[src/rtl/mem_arbiter_rr_pkg.sv]
// Shared constants for the memory-port arbiter: FSM encodings, arbitration modes
// and the watchdog counter sizing helper.
package mem_arbiter_rr_pkg;

    localparam logic [1:0] ST_IDLE = 2'd0;
    localparam logic [1:0] ST_BUSY = 2'd1;
    localparam logic [1:0] ST_RESP = 2'd2;

    localparam logic ARB_FIXED = 1'b0;
    localparam logic ARB_RR    = 1'b1;

    // A disabled watchdog (timeout 0) still gets a 1-bit counter so no port is zero-width.
    function automatic int wd_cnt_width(input int timeout_cyc);
        return (timeout_cyc > 0) ? $clog2(timeout_cyc + 1) : 1;
    endfunction

endpackage

[src/rtl/mem_arbiter_rr_picker.sv]
// Combinational winner selection: fixed priority (lowest index) or round-robin
// starting just after the last winner. Produces both a one-hot grant and its index.
module rr_picker #(
    parameter int NUM_PORTS = 4,
    parameter int IDX_W     = $clog2(NUM_PORTS)
) (
    input  logic [NUM_PORTS-1:0] req,
    input  logic [IDX_W-1:0]     last,
    input  logic                 mode,
    output logic [NUM_PORTS-1:0] grant,
    output logic [IDX_W-1:0]     grant_idx,
    output logic                 valid
);

    logic [IDX_W-1:0] cand;

    always_comb begin
        grant     = '0;
        grant_idx = '0;
        valid     = 1'b0;
        cand      = '0;
        for (int i = 0; i < NUM_PORTS; i++) begin
            cand = IDX_W'(mode ? ((int'(last) + 1 + i) % NUM_PORTS) : i);
            if (!valid && req[cand]) begin
                valid       = 1'b1;
                grant[cand] = 1'b1;
                grant_idx   = cand;
            end
        end
    end

endmodule

[src/rtl/mem_arbiter_rr.sv]
// N-port arbiter onto one shared memory port. The winner's command is latched at grant
// and held on mem_* until mem_ready or the watchdog ends the transaction.
module mem_arbiter_rr
    import mem_arbiter_rr_pkg::*;
#(
    parameter int NUM_PORTS   = 4,
    parameter int ADDR_W      = 32,
    parameter int DATA_W      = 128,
    parameter int ARB_MODE    = 1,
    parameter int TIMEOUT_CYC = 256
) (
    input  logic                          clk,
    input  logic                          rst,
    input  logic [NUM_PORTS-1:0]          req,
    input  logic [NUM_PORTS-1:0]          we,
    input  logic [NUM_PORTS*ADDR_W-1:0]   addr,
    input  logic [NUM_PORTS*DATA_W-1:0]   wdata,
    output logic [DATA_W-1:0]             rdata,
    output logic [NUM_PORTS-1:0]          ready,
    output logic [NUM_PORTS-1:0]          err,
    output logic [$clog2(NUM_PORTS)-1:0]  grant_id,
    output logic                          busy,
    output logic                          mem_req,
    output logic                          mem_we,
    output logic [ADDR_W-1:0]             mem_addr,
    output logic [DATA_W-1:0]             mem_wdata,
    input  logic [DATA_W-1:0]             mem_rdata,
    input  logic                          mem_ready
);

    localparam int   IDX_W   = $clog2(NUM_PORTS);
    localparam int   CNT_W   = wd_cnt_width(TIMEOUT_CYC);
    localparam logic ARB_SEL = (ARB_MODE == 0) ? ARB_FIXED : ARB_RR;

    // Handshake: a requester raises req[p] with its command and holds req until it sees
    // ready[p] (err[p] marks a timed-out completion). mem_req stays high with a stable
    // command until the cycle mem_ready is sampled high; mem_ready is ignored otherwise.
    logic [1:0]           state_q, state_d;
    logic [IDX_W-1:0]     last_q, last_d;
    logic [IDX_W-1:0]     grant_id_q, grant_id_d;
    logic [NUM_PORTS-1:0] owner_oh_q, owner_oh_d;
    logic                 mem_req_q, mem_req_d;
    logic                 mem_we_q, mem_we_d;
    logic [ADDR_W-1:0]    mem_addr_q, mem_addr_d;
    logic [DATA_W-1:0]    mem_wdata_q, mem_wdata_d;
    logic [DATA_W-1:0]    rdata_q, rdata_d;
    logic [NUM_PORTS-1:0] ready_q, ready_d;
    logic [NUM_PORTS-1:0] err_q, err_d;
    logic [CNT_W-1:0]     cnt_q, cnt_d;

    logic [NUM_PORTS-1:0] pick_oh;
    logic [IDX_W-1:0]     pick_idx;
    logic                 pick_valid;
    logic                 wd_expire;

    rr_picker #(.NUM_PORTS(NUM_PORTS), .IDX_W(IDX_W)) u_picker (
        .req       (req),
        .last      (last_q),
        .mode      (ARB_SEL),
        .grant     (pick_oh),
        .grant_idx (pick_idx),
        .valid     (pick_valid)
    );

    assign wd_expire = (TIMEOUT_CYC != 0) && (int'(cnt_q) == TIMEOUT_CYC - 1);

    always_comb begin
        state_d     = state_q;
        last_d      = last_q;
        grant_id_d  = grant_id_q;
        owner_oh_d  = owner_oh_q;
        mem_req_d   = mem_req_q;
        mem_we_d    = mem_we_q;
        mem_addr_d  = mem_addr_q;
        mem_wdata_d = mem_wdata_q;
        rdata_d     = rdata_q;
        ready_d     = '0;
        err_d       = '0;
        cnt_d       = cnt_q;
        case (state_q)
            ST_IDLE: begin
                if (pick_valid) begin
                    mem_we_d    = we[pick_idx];
                    mem_addr_d  = addr[int'(pick_idx)*ADDR_W +: ADDR_W];
                    mem_wdata_d = wdata[int'(pick_idx)*DATA_W +: DATA_W];
                    grant_id_d  = pick_idx;
                    last_d      = pick_idx;
                    owner_oh_d  = pick_oh;
                    mem_req_d   = 1'b1;
                    cnt_d       = '0;
                    state_d     = ST_BUSY;
                end
            end
            ST_BUSY: begin
                // A completion arriving on the expiry cycle takes precedence over the timeout.
                if (mem_ready) begin
                    rdata_d   = mem_we_q ? '0 : mem_rdata;
                    mem_req_d = 1'b0;
                    ready_d   = owner_oh_q;
                    state_d   = ST_RESP;
                end else if (wd_expire) begin
                    rdata_d   = '0;
                    mem_req_d = 1'b0;
                    ready_d   = owner_oh_q;
                    err_d     = owner_oh_q;
                    state_d   = ST_RESP;
                end else if (cnt_q != {CNT_W{1'b1}}) begin
                    cnt_d = cnt_q + CNT_W'(1);
                end
            end
            ST_RESP: state_d = ST_IDLE;
            default: state_d = ST_IDLE;
        endcase
    end

    always_ff @(posedge clk or posedge rst) begin
        if (rst) begin
            state_q     <= ST_IDLE;
            last_q      <= IDX_W'(NUM_PORTS - 1);
            grant_id_q  <= '0;
            owner_oh_q  <= '0;
            mem_req_q   <= 1'b0;
            mem_we_q    <= 1'b0;
            mem_addr_q  <= '0;
            mem_wdata_q <= '0;
            rdata_q     <= '0;
            ready_q     <= '0;
            err_q       <= '0;
            cnt_q       <= '0;
        end else begin
            state_q     <= state_d;
            last_q      <= last_d;
            grant_id_q  <= grant_id_d;
            owner_oh_q  <= owner_oh_d;
            mem_req_q   <= mem_req_d;
            mem_we_q    <= mem_we_d;
            mem_addr_q  <= mem_addr_d;
            mem_wdata_q <= mem_wdata_d;
            rdata_q     <= rdata_d;
            ready_q     <= ready_d;
            err_q       <= err_d;
            cnt_q       <= cnt_d;
        end
    end

    assign rdata     = rdata_q;
    assign ready     = ready_q;
    assign err       = err_q;
    assign grant_id  = grant_id_q;
    assign busy      = (state_q != ST_IDLE);
    assign mem_req   = mem_req_q;
    assign mem_we    = mem_we_q;
    assign mem_addr  = mem_addr_q;
    assign mem_wdata = mem_wdata_q;

endmodule

[config.mk]
export PLATFORM = asap7
export DESIGN_NAME = mem_arbiter_rr
export DESIGN_NICKNAME = d
export VERILOG_FILES = /design/src/rtl/mem_arbiter_rr_pkg.sv /design/src/rtl/mem_arbiter_rr_picker.sv /design/src/rtl/mem_arbiter_rr.sv
export SDC_FILE = /design/constraint.sdc
export NUM_CORES = 1
export LEC_CHECK = 0
export ABC_CLOCK_PERIOD_IN_PS = 1260
export BUFFER_PORTS_ARGS = -buffer_cell BUFx2_ASAP7_75t_R
export CAP_MARGIN = 20
export CORE_AREA = 1 1 35.8 36
export CORNER = TC
export CTS_CLUSTER_DIAMETER = 30
export CTS_CLUSTER_SIZE = 30
export DETAILED_ROUTE_END_ITERATION = 7
export DIE_AREA = 0 0 36.8 37
export GPL_ROUTABILITY_DRIVEN = 0
export PLACE_DENSITY_LB_ADDON = 0.3
export SLEW_MARGIN = 20
export SYNTH_ARGS = -nofsm -noshare
export SYNTH_HDL_FRONTEND = slang
export SYNTH_HIERARCHICAL = 1
export SYNTH_MINIMUM_KEEP_SIZE = 0
export SYNTH_SLANG_ARGS = --single-unit
[constraint.sdc]
# times in ps, capacitances in fF
create_clock -name clk -period 1260 [get_ports clk]
set_clock_uncertainty 10 [all_clocks]
set_input_delay 189 -clock clk [delete_from_list [all_inputs] [get_ports clk]]
set_output_delay 189 -clock clk [all_outputs]
set_load 2 [all_outputs]
==> PnR_summary.wiki, run 1 <==
{| class="wikitable"
! Metric !! Value
|-
| Status || completed
|-
| Clk sinks || 317
|-
| Detailed-route via count || 27,110
|-
| Measured slew at the worst slew-check pin || between 200 and 300 ps
|-
| Delay of the slowest cell on the worst path || 103 ps
|-
| Share of synthesized area occupied by flip-flops and latches || 41.19%
|-
| Fraction of the core area covered by cells at the end of the flow || roughly a third
|-
| Count of routing violations after the opening detailed-route iteration || 566
|-
| Minimum period implied by the final worst setup slack || around 800 ps
|-
| Initial Utilization || 24.13%
|-
| TritonCTS clock tree || done
|-
| Cells on Worst Hold Path || 1
|-
| Portion of synthesized cell area occupied by the leading cell type || 41.19%
|-
| Slew margin rel. || 17.36%
|-
| Final wirelength || ~12 mm
|-
| Max Buffers Root-to-Sink || 3
|-
| Post-synthesis cell type count || 38
|-
| Post-layout net count || 4,413
|-
| Number of buffers inserted during clock tree synthesis || 14
|-
| GRT Max-Usage Layer || M2
|-
| Number of placed I/O pins || 1,080
|-
| Biggest area contributors in the synthesized netlist || DFFASRHQNx1_ASAP7_75t_R, OA211x2_ASAP7_75t_R, NAND2x1_ASAP7_75t_R, INVx1_ASAP7_75t_R, OAI21x1_ASAP7_75t_R
|-
| Fill count || 6,096
|-
| Max Fanout on Critical Path || 75
|-
| Slew Viols, Final || 0
|-
| Router iterations before antenna repair || 4
|-
| Maximum number of pins on one net before global-route repair || 127
|-
| Die Y || 37 um
|-
| Power density over the cells || 5277 nW/um2
|-
| Clk Tree Root Cell || BUFx8_ASAP7_75t_R
|-
| Setup slack of the most critical reg-to-reg path || between 400 and 500 ps
|-
| Vias per Instance || 6.852
|-
| Average wire per standard cell || around 3.0 um
|-
| Clk pin slew, worst setup/hold paths || 40 ps
|-
| Total congestion overflow || 0
|-
| Share of cells above drive strength 1 || around 43%
|-
| Final hold violations || 0
|-
| Width of the die || 36.80 um
|-
| Critical setup path kind || flip-flop to flip-flop
|-
| Number of port buffers || 1,079
|-
| Netlist area before placement || 291.8 um2
|-
| Max Cap Viol || 0
|-
| Critical path's slowest cell || OA211x2_ASAP7_75t_R
|-
| Final setup TNS || 0 ps
|-
| Maximum operating frequency || 1287 MHz
|-
| Global routing M4 resource utilization || 7.154%
|-
| Cells along the critical path || INVx1 -> INVx4 -> AND2x4 -> AOI211x1 -> OA211x2 -> AO221x2 -> BUFx3 -> BUFx6f -> OA211x2 -> OR3x1 -> OAI21x1
|-
| Type of destination of the critical path || flip-flop
|-
| Number of failing setup endpoints in the final timing report || 0
|-
| Core Area || 1209 um2
|-
| Global-route wire length before repair || 16.13 mm
|-
| Vias in the first global route || 24,150
|-
| Die Outline Area || 1362 um2
|-
| Post-Synthesis Mean Instance Area || about 0.12 um2
|-
| M2 layer usage reported by global route || about a fifth
|-
| Unrepaired setup endpoints after global routing || false
|-
| Post-CTS Setup Bufs || 0
|-
| Post-synthesis cell type with the largest combined area || DFFASRHQNx1_ASAP7_75t_R
|-
| CP most frequent cell || OA211x2_ASAP7_75t_R
|-
| Leakage dissipation || 268.3 nW
|-
| Final routed DRC violation total || 0
|-
| Clock latency on the worst-skew pair || 91 ps
|-
| Capture instance of the worst register-to-register path || mem_wdata[25]
|-
| Number of inserted diodes || 0
|-
| Residual antenna-violating net count after detailed routing || 0
|-
| Number of H-tree branching levels || 1
|-
| Worst Reg2Reg Path Length in Cells || 11
|-
| Signal arrival time at the worst endpoint || 835 ps
|-
| Post-synthesis register bit count || around 320
|-
| Startpoint of the lowest-slack hold path || mem_wdata[67]
|-
| Synthesized instance count || 2,361
|-
| Post_cts resized || 0
|-
| HPWL after DPL || just over 9 mm
|-
| Ys Warns || 33
|-
| Terminating pin of the worst hold path || mem_wdata[67]
|-
| Global routing usage on M3 || between 10% and 20%
|-
| Nature of the critical path startpoint || flip-flop
|-
| Maximum ir drop on the vdd rail || 1597 uV
|-
| Row count || 129
|-
| Aggregate global-route resource usage || just under 10%
|-
| Layout overhead on the synthesized area || 34.94%
|-
| Hold Path Class || flip-flop to flip-flop
|-
| Data required time at the worst endpoint || 1318 ps
|-
| Period utilisation layout || 61.65%
|-
| Critical R2R Launch || last_q[0]
|-
| Number of buffers inserted for hold repair after clock tree synthesis || 0
|}
-- worst max-delay path, delay by kind of cell (launching register included) --
family	cells	cell delay, ps
buffers and inverters	4	179
DFF	1	65
AOI/OAI and AO/OA	5	309
and+or+nand+nor	2	68
-- kinds of logic (layout without fill, tap and decap cells) --
kind of cell	after synthesis	in the layout	synth area share, %
compound gates	658	658	27.27
xor+xnor	1	1	0.05497
buf+inv	822	1774	14.40
flops	317	317	41.19
other cells	1	322	0.01499
simple gates	562	562	17.08
-- cell usage after synthesis --
| library cell | count |
|---|---|
| AND2x2_ASAP7_75t_R | 4 |
| AND2x4_ASAP7_75t_R | 2 |
| AND3x1_ASAP7_75t_R | 11 |
| AND3x2_ASAP7_75t_R | 1 |
| AND4x1_ASAP7_75t_R | 5 |
| AND4x2_ASAP7_75t_R | 1 |
| AND5x1_ASAP7_75t_R | 4 |
| AO211x2_ASAP7_75t_R | 2 |
| AO21x1_ASAP7_75t_R | 14 |
| AO21x2_ASAP7_75t_R | 1 |
| AO221x2_ASAP7_75t_R | 2 |
| AO22x1_ASAP7_75t_R | 68 |
| AO22x2_ASAP7_75t_R | 60 |
| AOI211x1_ASAP7_75t_R | 4 |
| AOI21x1_ASAP7_75t_R | 5 |
| BUFx2_ASAP7_75t_R | 168 |
| BUFx3_ASAP7_75t_R | 4 |
| BUFx6f_ASAP7_75t_R | 9 |
| DFFASRHQNx1_ASAP7_75t_R | 317 |
| INVx1_ASAP7_75t_R | 639 |
| INVx2_ASAP7_75t_R | 1 |
| INVx4_ASAP7_75t_R | 1 |
| NAND2x1_ASAP7_75t_R | 336 |
| NAND3x1_ASAP7_75t_R | 1 |
| NOR2x1_ASAP7_75t_R | 17 |
| NOR3x1_ASAP7_75t_R | 2 |
| OA211x2_ASAP7_75t_R | 330 |
| OA21x2_ASAP7_75t_R | 8 |
| OA22x2_ASAP7_75t_R | 1 |
| OAI21x1_ASAP7_75t_R | 162 |
| OAI22x1_ASAP7_75t_R | 1 |
| OR2x2_ASAP7_75t_R | 4 |
| OR3x1_ASAP7_75t_R | 170 |
| OR4x1_ASAP7_75t_R | 2 |
| OR4x2_ASAP7_75t_R | 1 |
| OR5x1_ASAP7_75t_R | 1 |
| TIEHIx1_ASAP7_75t_R | 1 |
| XOR2x2_ASAP7_75t_R | 1 |
-- how the worst max path moves through the flow --
stage | startpoint | to | slack [ps] | depth (start not counted)
detailed placement | req[3] | mem_wdata[28] | 471 | 11
finish | last_q[0] | mem_wdata[25] | 483 | 11
global placement | req[3] | mem_wdata[26] | 466 | 11
global route | last_q[0] | mem_wdata[25] | 468 | 11
floorplan | rst | last_q[0] | 457 | 1
CTS | last_q[0] | mem_wdata[28] | 565 | 11
-- power breakdown --
group          switching (mW)  internal [mW]  total (mW)
registers              0.0857          0.472       0.558
logic                   0.708          0.634        1.34
clock network           0.103         0.0752       0.178
total                   0.896           1.18        2.08
-- state kept, by name, indices dropped and copies added (netlist names) --
signal      flops
state_q         2
mem_we          1
grant_id        2
err             4
ready           4
mem_addr       32
rdata         128
cnt_q           9
mem_req         1
mem_wdata     128
last_q          2
owner_oh_q      4
-- layout make-up --
cell class / instances / area (um2) / area share, %
flip-flops and latches: 317 / 120.2 / 30.52
clock buffers: 15 / 4.374 / 1.111
multi-input cells: 1221 / 129.6 / 32.91
well taps: 323 / 9.419 / 2.392
repair buffers: 1117 / 87.52 / 22.23
inverters: 641 / 28.23 / 7.170
clock inverters: 1 / 0.3499 / 0.08888
tie cells: 322 / 14.08 / 3.577
-- placed cells by master, fill, tap and decap left out, types with 8 or more instances in the layout --
cell type / instances
BUFx2_ASAP7_75t_R: 1079
INVx1_ASAP7_75t_R: 637
NAND2x1_ASAP7_75t_R: 336
OA211x2_ASAP7_75t_R: 330
TIEHIx1_ASAP7_75t_R: 322
DFFASRHQNx1_ASAP7_75t_R: 317
OR3x1_ASAP7_75t_R: 170
OAI21x1_ASAP7_75t_R: 162
AO22x1_ASAP7_75t_R: 68
AO22x2_ASAP7_75t_R: 60
NOR2x1_ASAP7_75t_R: 17
BUFx16f_ASAP7_75t_R: 15
AO21x1_ASAP7_75t_R: 13
BUFx3_ASAP7_75t_R: 12
AND3x1_ASAP7_75t_R: 11
BUFx24_ASAP7_75t_R: 11
OA21x2_ASAP7_75t_R: 8
BUFx6f_ASAP7_75t_R: 8
-- through the flow --
step	instance area, um2	setup WS [ps]	cells	power, mW	hold WS [ps]
2_1_floorplan	305.8	456.9	2682	1.568	44.75
5_1_grt	393.7	468.4	3957	2.165	46.01
4_1_cts	387.7	565.3	3942	2.050	46.19
6_report	393.7	483.2	3957	2.078	43.85
3_5_place_dp	382.9	471.2	3926	1.874	46.32
3_3_place_gp	382.9	466.0	3926	1.869	46.32
-- metal layers --
metal  vias up  wire length (um)
M1        9828                 -
M2       14410              3820
M3        2282              4655
M4         585              2104
M5           6              1108
M6           0                 2
M7           -                 0
(Power assumes the default switching activity.)
==> inputs of run 2 (changes only) <==
--- a/config.mk
+++ b/config.mk
@@ -5,7 +5,7 @@
 export SDC_FILE = /design/constraint.sdc
 export NUM_CORES = 1
 export LEC_CHECK = 0
-export ABC_CLOCK_PERIOD_IN_PS = 1260
+export ABC_CLOCK_PERIOD_IN_PS = 720
 export BUFFER_PORTS_ARGS = -buffer_cell BUFx2_ASAP7_75t_R
 export CAP_MARGIN = 20
 export CORE_AREA = 1 1 35.8 36
==> constraint.sdc (replaced) <==
# times in ps, capacitances in fF
create_clock -name clk -period 720 [get_ports clk]
set_clock_uncertainty 10 [all_clocks]
set_input_delay 108 -clock clk [delete_from_list [all_inputs] [get_ports clk]]
set_output_delay 108 -clock clk [all_outputs]
set_load 2 [all_outputs]
==> run 2 against run 1 <==
Effect of this change: largest cell class unchanged; worst setup slack got worse by 390 ps; final cell count up 0.23%; critical path depth decreased by 1.
==> PnR_summary.wiki, run 2 (synthesized netlist as in run 1, its figures left out) <==
{| class="wikitable"
! Metric !! Value
|-
| Top library cells by usage in the layout, fill and taps aside || BUFx2_ASAP7_75t_R, INVx1_ASAP7_75t_R, NAND2x1_ASAP7_75t_R
|-
| Clk Tree Root Cell || BUFx8_ASAP7_75t_R
|-
| Leakage dissipation || 264.8 nW
|-
| Slew Viols, Final || 0
|-
| Residual antenna-violating net count after detailed routing || 0
|-
| Maximum number of pins on one net before global-route repair || roughly 140
|-
| Max Fanout on Critical Path || between 70 and 80
|-
| Clk sinks || around 320
|-
| Critical setup path kind || flip-flop to flip-flop
|-
| Maximum ir drop on the vdd rail || 3958 uV
|-
| Maximum operating frequency || 1590 MHz
|-
| Unrepaired setup endpoints after global routing || false
|-
| Vias in the first global route || 24,010
|-
| Row count || between 100 and 150
|-
| Slew margin rel. || 16.77%
|-
| Width of the die || ~37 um
|-
| Hold Path Class || input port to flip-flop
|-
| Layout overhead on the synthesized area || 34.27%
|-
| Die Outline Area || 1362 um2
|-
| Delay of the slowest cell on the worst path || 104 ps
|-
| Signal arrival time at the worst endpoint || 686 ps
|-
| Post-layout instance count excluding filler cells || a little under 4,000
|-
| CP most frequent cell || OA211x2_ASAP7_75t_R
|-
| Number of port buffers || roughly 1,100
|-
| Final routed DRC violation total || 0
|-
| Post_cts resized || 0
|-
| Number of placed I/O pins || 1,080
|-
| Critical path's slowest cell || OA211x2_ASAP7_75t_R
|-
| TritonCTS clock tree || done
|-
| Nature of the critical path startpoint || flip-flop
|-
| Max Buffers Root-to-Sink || 3
|-
| Initial Utilization || 24.13%
|-
| Measured slew at the worst slew-check pin || 266.3 ps
|-
| Status || completed
|-
| Total power draw || about 3.6 mW
|-
| Post-CTS Setup Bufs || 0
|-
| Data required time at the worst endpoint || 777 ps
|-
| Final hold violations || 0
|-
| Clk pin slew, worst setup/hold paths || about 26 ps
|-
| Type of destination of the critical path || flip-flop
|-
| Final setup TNS || 0 ps
|-
| Bufs and invs on worst path || 3
|-
| Routed wl M3 || between 4 and 5 mm
|-
| Average wire per standard cell || 2.919 um
|-
| Cells along the critical path || INVx1 -> INVx4 -> AND2x4 -> AOI211x1 -> OA211x2 -> AO221x2 -> BUFx6f -> OA211x2 -> OR3x1 -> OAI21x1
|-
| Detailed-route via count || roughly 27,000
|-
| Max Cap Viol || 0
|-
| Clock latency on the worst-skew pair || approximately 90 ps
|-
| Final wirelength || 11.58 mm
|-
| WL M4 || 2.137 mm
|-
| Die Y || 37 um
|-
| Router iterations before antenna repair || 4
|-
| Power density over the cells || approximately 9000 nW/um2
|-
| Gate family responsible for the most delay along the worst path || compound AO/OA/AOI/OAI gates
|-
| Aggregate global-route resource usage || 9.775%
|-
| Leading cell type in the layout, fill and taps excluded || BUFx2_ASAP7_75t_R
|-
| Wl on M2 || approximately 3.8 mm
|-
| Total congestion overflow || 0
|-
| Number of failing setup endpoints in the final timing report || 0
|-
| Total placed cells including tap cells || 3,944
|-
| Number of inserted diodes || 0
|-
| Core Area || 1209 um2
|-
| Setup slack of the most critical reg-to-reg path || 91 ps
|-
| Worst Hold Margin || approximately 22 ps
|-
| Period utilisation layout || about 87%
|-
| Minimum period implied by the final worst setup slack || 628.8 ps
|-
| Number of buffers inserted during clock tree synthesis || 14
|-
| Count of routing violations after the opening detailed-route iteration || 556
|-
| Number of H-tree branching levels || 1
|-
| Vias per Instance || 6.731
|-
| Share of cells above drive strength 1 || 42.96%
|-
| Number of buffers inserted for hold repair after clock tree synthesis || 0
|-
| HPWL after DPL || ~9.3 mm
|-
| Post-layout net count || about 4,400
|-
| Global-route wire length before repair || 15.98 mm
|}
run 2: changes by cell type in the layout (fill, tap and decap cells not counted), sizes merged:
cell and delta:
BUF +9
run 2: final timing paths:
check	start	endpoint	cells past startpoint
max	last_q[0]	mem_wdata[58]	10
min	mem_rdata[94]	rdata[94]	2
max reg2reg	last_q[0]	mem_wdata[58]	10
min reg2reg	mem_wdata[88]	mem_wdata[88]	1
max in group asynchronous	rst	cnt_q[2]	6
min in group asynchronous	rst	mem_wdata[28]	3
run 2: power breakdown:
part / switching, mW / internal, mW
clock network: 0.181 / 0.132
registers: 0.152 / 0.826
logic: 1.24 / 1.07
run 2: per-stage QoR:
stage	instance area [um2]	util (%)	setup WS, ps
after CTS	389.5	32.20	147.9
after floorplan	305.8	-	194.2
after global routing	391.7	32.39	87.29
after detailed placement	384.8	31.81	137.3
final	391.7	32.39	91.23
after global placement	384.8	31.81	144.3
run 2: per-layer routing:
metal | global-route usage [%] | share of wire [%] | vias to the layer above
M7 | 0 | 0.0086 | -
M6 | 0 | 0 | 2
M5 | 4.979 | 9.1 | 12
M4 | 7.496 | 18 | 599
M3 | 16.61 | 40 | 2170
M2 | 19.83 | 33 | 14070
M1 | - | - | 9846
run 2: cell type report:
class                   count  area [um2]
clock buffers              15       4.374
well taps                 323       9.419
repair buffers           1126       85.56
inverters                 641       28.23
flip-flops and latches    317       120.2
multi-input cells        1221       129.6
tie cells                 322       14.08
fillers                  6137       817.6
clock inverters             1      0.3499
==> inputs of run 3 (changes only) <==
==> config.mk (replaced) <==
export PLATFORM = asap7
export DESIGN_NAME = mem_arbiter_rr
export DESIGN_NICKNAME = d
export VERILOG_FILES = /design/src/rtl/mem_arbiter_rr_pkg.sv /design/src/rtl/mem_arbiter_rr_picker.sv /design/src/rtl/mem_arbiter_rr.sv
export SDC_FILE = /design/constraint.sdc
export NUM_CORES = 1
export LEC_CHECK = 0
export BUFFER_PORTS_ARGS = -buffer_cell BUFx2_ASAP7_75t_R
export CAP_MARGIN = 20
export CORE_AREA = 1 1 35.6 35.8
export CORNER = TC
export CTS_CLUSTER_DIAMETER = 30
export CTS_CLUSTER_SIZE = 30
export DETAILED_ROUTE_END_ITERATION = 7
export DIE_AREA = 0 0 36.6 36.8
export GPL_ROUTABILITY_DRIVEN = 0
export PLACE_DENSITY_LB_ADDON = 0.3
export SLEW_MARGIN = 20
export SYNTH_ARGS = -nofsm -noshare
export SYNTH_HDL_FRONTEND = slang
export SYNTH_SLANG_ARGS = --single-unit
==> constraint.sdc (replaced) <==
# times in ps, capacitances in fF
create_clock -name clk -period 720 [get_ports clk]
set_clock_uncertainty 10 [all_clocks]
set_input_delay 72 -clock clk [delete_from_list [all_inputs] [get_ports clk]]
set_output_delay 72 -clock clk [all_outputs]
set_load 2 [all_outputs]
==> run 3 against run 2 <==
Effect of this change: critical path depth fell by 4; utilization rose by 0.79 points; area after synthesis fell by 1.3%; combinational power fell by 14%; wire length rose by 11%; largest power group unchanged.
==> PnR_summary.wiki, run 3 <==
{| class="wikitable"
! Metric !! Value
|-
| Wl on M2 || about 4.4 mm
|-
| Top library cells by usage in the layout, fill and taps aside || BUFx2_ASAP7_75t_R, AND2x2_ASAP7_75t_R, INVx1_ASAP7_75t_R
|-
| Post-Synthesis Mean Instance Area || 0.1327 um2
|-
| TritonCTS clock tree || done
|-
| Data required time at the worst endpoint || 791 ps
|-
| Delay of the slowest cell on the worst path || 91 ps
|-
| Global-route wire length before repair || about 18 mm
|-
| Core Area || about 1200 um2
|-
| Critical R2R Launch || cnt_q[0]
|-
| Worst Reg2Reg Path Length in Cells || 6
|-
| Ys Warns || 1
|-
| Sequential cell area || 120.2 um2
|-
| Clk Tree Root Cell || BUFx8_ASAP7_75t_R
|-
| Number of inserted diodes || 0
|-
| Slew margin rel. || 20.25%
|-
| Row count || 128
|-
| Combinational share of power || 61.9%
|-
| Most instantiated flip-flop cell in the synthesis netlist || DFFASRHQNx1_ASAP7_75t_R
|-
| Hold Path Class || input port to flip-flop
|-
| Final setup TNS || 0 ps
|-
| Launching instance or port of the critical path || cnt_q[0]
|-
| Max Cap Viol || 0
|-
| Maximum ir drop on the vdd rail || 2345 uV
|-
| Count of routing violations after the opening detailed-route iteration || 761
|-
| Post-layout net count || 4,337
|-
| Net Sw Frac || 41.24%
|-
| Fill count || 5,919
|-
| Top post-synthesis cells by count || AND2x2_ASAP7_75t_R, INVx1_ASAP7_75t_R, DFFASRHQNx1_ASAP7_75t_R
|-
| Cells along the critical path || OR4x1 -> OR3x1 -> AO21x2 -> BUFx3 -> BUFx3 -> AO21x1
|-
| Sequential group share of total power || between 20% and 30%
|-
| Nature of the critical path startpoint || flip-flop
|-
| Final routed DRC violation total || 0
|-
| Worst Hold Margin || 5.045 ps
|-
| Number of buffers inserted for hold repair after clock tree synthesis || 153
|-
| Router iterations before antenna repair || 6
|-
| Leakage dissipation || 280.2 nW
|-
| Routed wl M3 || 5.153 mm
|-
| Slew Viols, Final || 0
|-
| Average wire per standard cell || 3.305 um
|-
| Power density over the cells || just over 8000 nW/um2
|-
| Post_cts resized || 0
|-
| Biggest area contributors in the synthesized netlist || DFFASRHQNx1_ASAP7_75t_R, AND2x2_ASAP7_75t_R, AO21x1_ASAP7_75t_R, AO221x1_ASAP7_75t_R, AO22x1_ASAP7_75t_R
|-
| Detailed-route via count || 28,930
|-
| Post-synthesis register bit count || between 300 and 400
|-
| Leading cell type in the layout, fill and taps excluded || BUFx2_ASAP7_75t_R
|-
| P_int || 1.883 mW
|-
| Residual antenna-violating net count after detailed routing || 0
|-
| WL M4 || 2.306 mm
|-
| Width of the die || 36.60 um
|-
| Capture instance of the worst register-to-register path || rdata[48]
|-
| Netlist area before placement || about 290 um2
|-
| Power share of the clock group || under 10%
|-
| Period utilisation layout || 70.94%
|-
| Portion of synthesized cell area occupied by the leading cell type || roughly two fifths
|-
| Measured slew at the worst slew-check pin || 255.2 ps
|-
| Clock latency on the worst-skew pair || around 95 ps
|-
| Clk pin slew, worst setup/hold paths || 27 ps
|-
| Maximum number of pins on one net before global-route repair || between 150 and 200
|-
| Total power draw || 3.205 mW
|-
| Share of cells above drive strength 1 || 50.73%
|-
| Unrepaired setup endpoints after global routing || false
|-
| Post-CTS Setup Bufs || 0
|-
| Number of H-tree branching levels || 1
|-
| Aggregate global-route resource usage || 10.83%
|-
| Synthesized instance count || approximately 2,200
|-
| CP most frequent cell || BUFx3_ASAP7_75t_R
|-
| Critical setup path kind || flip-flop to flip-flop
|-
| Switching power || around 1.3 mW
|-
| Multi-input gate area || 136.8 um2
|-
| Type of destination of the critical path || flip-flop
|-
| Number of buffers inserted during clock tree synthesis || 14
|-
| Number of port buffers || between 1,000 and 1,500
|-
| Number of failing setup endpoints in the final timing report || 0
|-
| Clk sinks || 317
|-
| HPWL after DPL || 9.694 mm
|-
| Die Outline Area || approximately 1300 um2
|-
| Async S/R FF share, synth || 100.0%
|-
| Setup slack of the most critical reg-to-reg path || 209 ps
|-
| Total congestion overflow || 0
|-
| Critical path's slowest cell || BUFx3_ASAP7_75t_R
|-
| Capture point of the critical path || rdata[48]
|-
| Max Fanout on Critical Path || 66
|-
| Initial Utilization || between 20% and 30%
|-
| Final hold violations || 0
|-
| Minimum period implied by the final worst setup slack || 510.7 ps
|-
| Vias in the first global route || 25,250
|-
| Post-synthesis cell type with the largest combined area || DFFASRHQNx1_ASAP7_75t_R
|-
| Max Buffers Root-to-Sink || 3
|-
| Status || completed
|-
| Layout overhead on the synthesized area || 37.70%
|-
| Signal arrival time at the worst endpoint || approximately 580 ps
|-
| Die Y || 36.80 um
|-
| Number of placed I/O pins || between 1,000 and 1,500
|-
| Final wirelength || 12.82 mm
|-
| Post-synthesis cell type count || 27
|-
| Most instantiated library cell after synthesis || AND2x2_ASAP7_75t_R
|-
| Vias per Instance || 7.458
|-
| Share of synthesized area occupied by flip-flops and latches || 41.75%
|-
| Maximum operating frequency || 1958 MHz
|}
run 3: power by group through the flow:
stage / registers (mW) / clock network [mW] / logic (mW)
floorplan: 0.914 / 0 / 1.43
global placement: 0.921 / 0 / 1.94
detailed placement: 0.922 / 0 / 1.94
CTS: 0.909 / 0.321 / 1.96
global route: 0.919 / 0.334 / 2.07
finish: 0.908 / 0.315 / 1.98
run 3: layer usage:
metal | vias up | GRT usage (%)
M1 | 10040 | -
M3 | 2724 | 18.49
M7 | - | 0
M4 | 620 | 7.409
M6 | 6 | 0.1417
M5 | 8 | 4.528
M2 | 15540 | 23.49
run 3: kinds of logic (layout without fill, tap and decap cells):
logic type	after synthesis	count (layout)	synth area share [%]
xor gates and xnor gates	1	1	0.05572
buffers and inverters	543	1616	10.71
other	1	317	0.01520
and+or+nand+nor	498	498	15.16
AOI/OAI and AO/OA	809	809	32.31
DFF	317	317	41.75
run 3: area by class of cell:
cell class	instances	area share, %
inverter	320	3.564
clock buffer	15	1.104
clock inverter	1	0.08828
multi-input combinational	1308	34.52
timing repair buffer	1280	24.55
sequential	317	30.32
tap	321	2.362
tie	317	3.498
run 3: worst min-delay path by stage:
stage / endpoint / depth (start not counted) / slack [ps] / from
2_1_floorplan: cnt_q[7] / 1 / 46 / cnt_q[7]
3_3_place_gp: err[3] / 1 / 48 / owner_oh_q[3]
3_5_place_dp: err[3] / 1 / 48 / owner_oh_q[3]
4_1_cts: mem_wdata[112] / 3 / 0.08 / wdata[240]
5_1_grt: mem_wdata[34] / 3 / 0.02 / wdata[162]
6_report: rdata[47] / 3 / 5 / mem_rdata[47]
run 3: metrics by stage:
stage               utilization (%)  instances  worst slack (ps)  area, um2
floorplan                         -       2485             33.91      301.7
global placement              31.59       3697             244.4      377.4
detailed placement            31.59       3697             245.7      377.4
CTS                           32.92       3866             232.6      393.2
global route                  33.19       3879             194.2      396.4
finish                        33.19       3879             209.3      396.4
run 3: worst max-delay path, delay by kind of cell (launching register included):
family	cells	cell delay (ps)
AO/OA/AOI/OAI	2	79
buffers and inverters	2	133
AND/OR/NAND/NOR	2	85
flip-flops	1	81
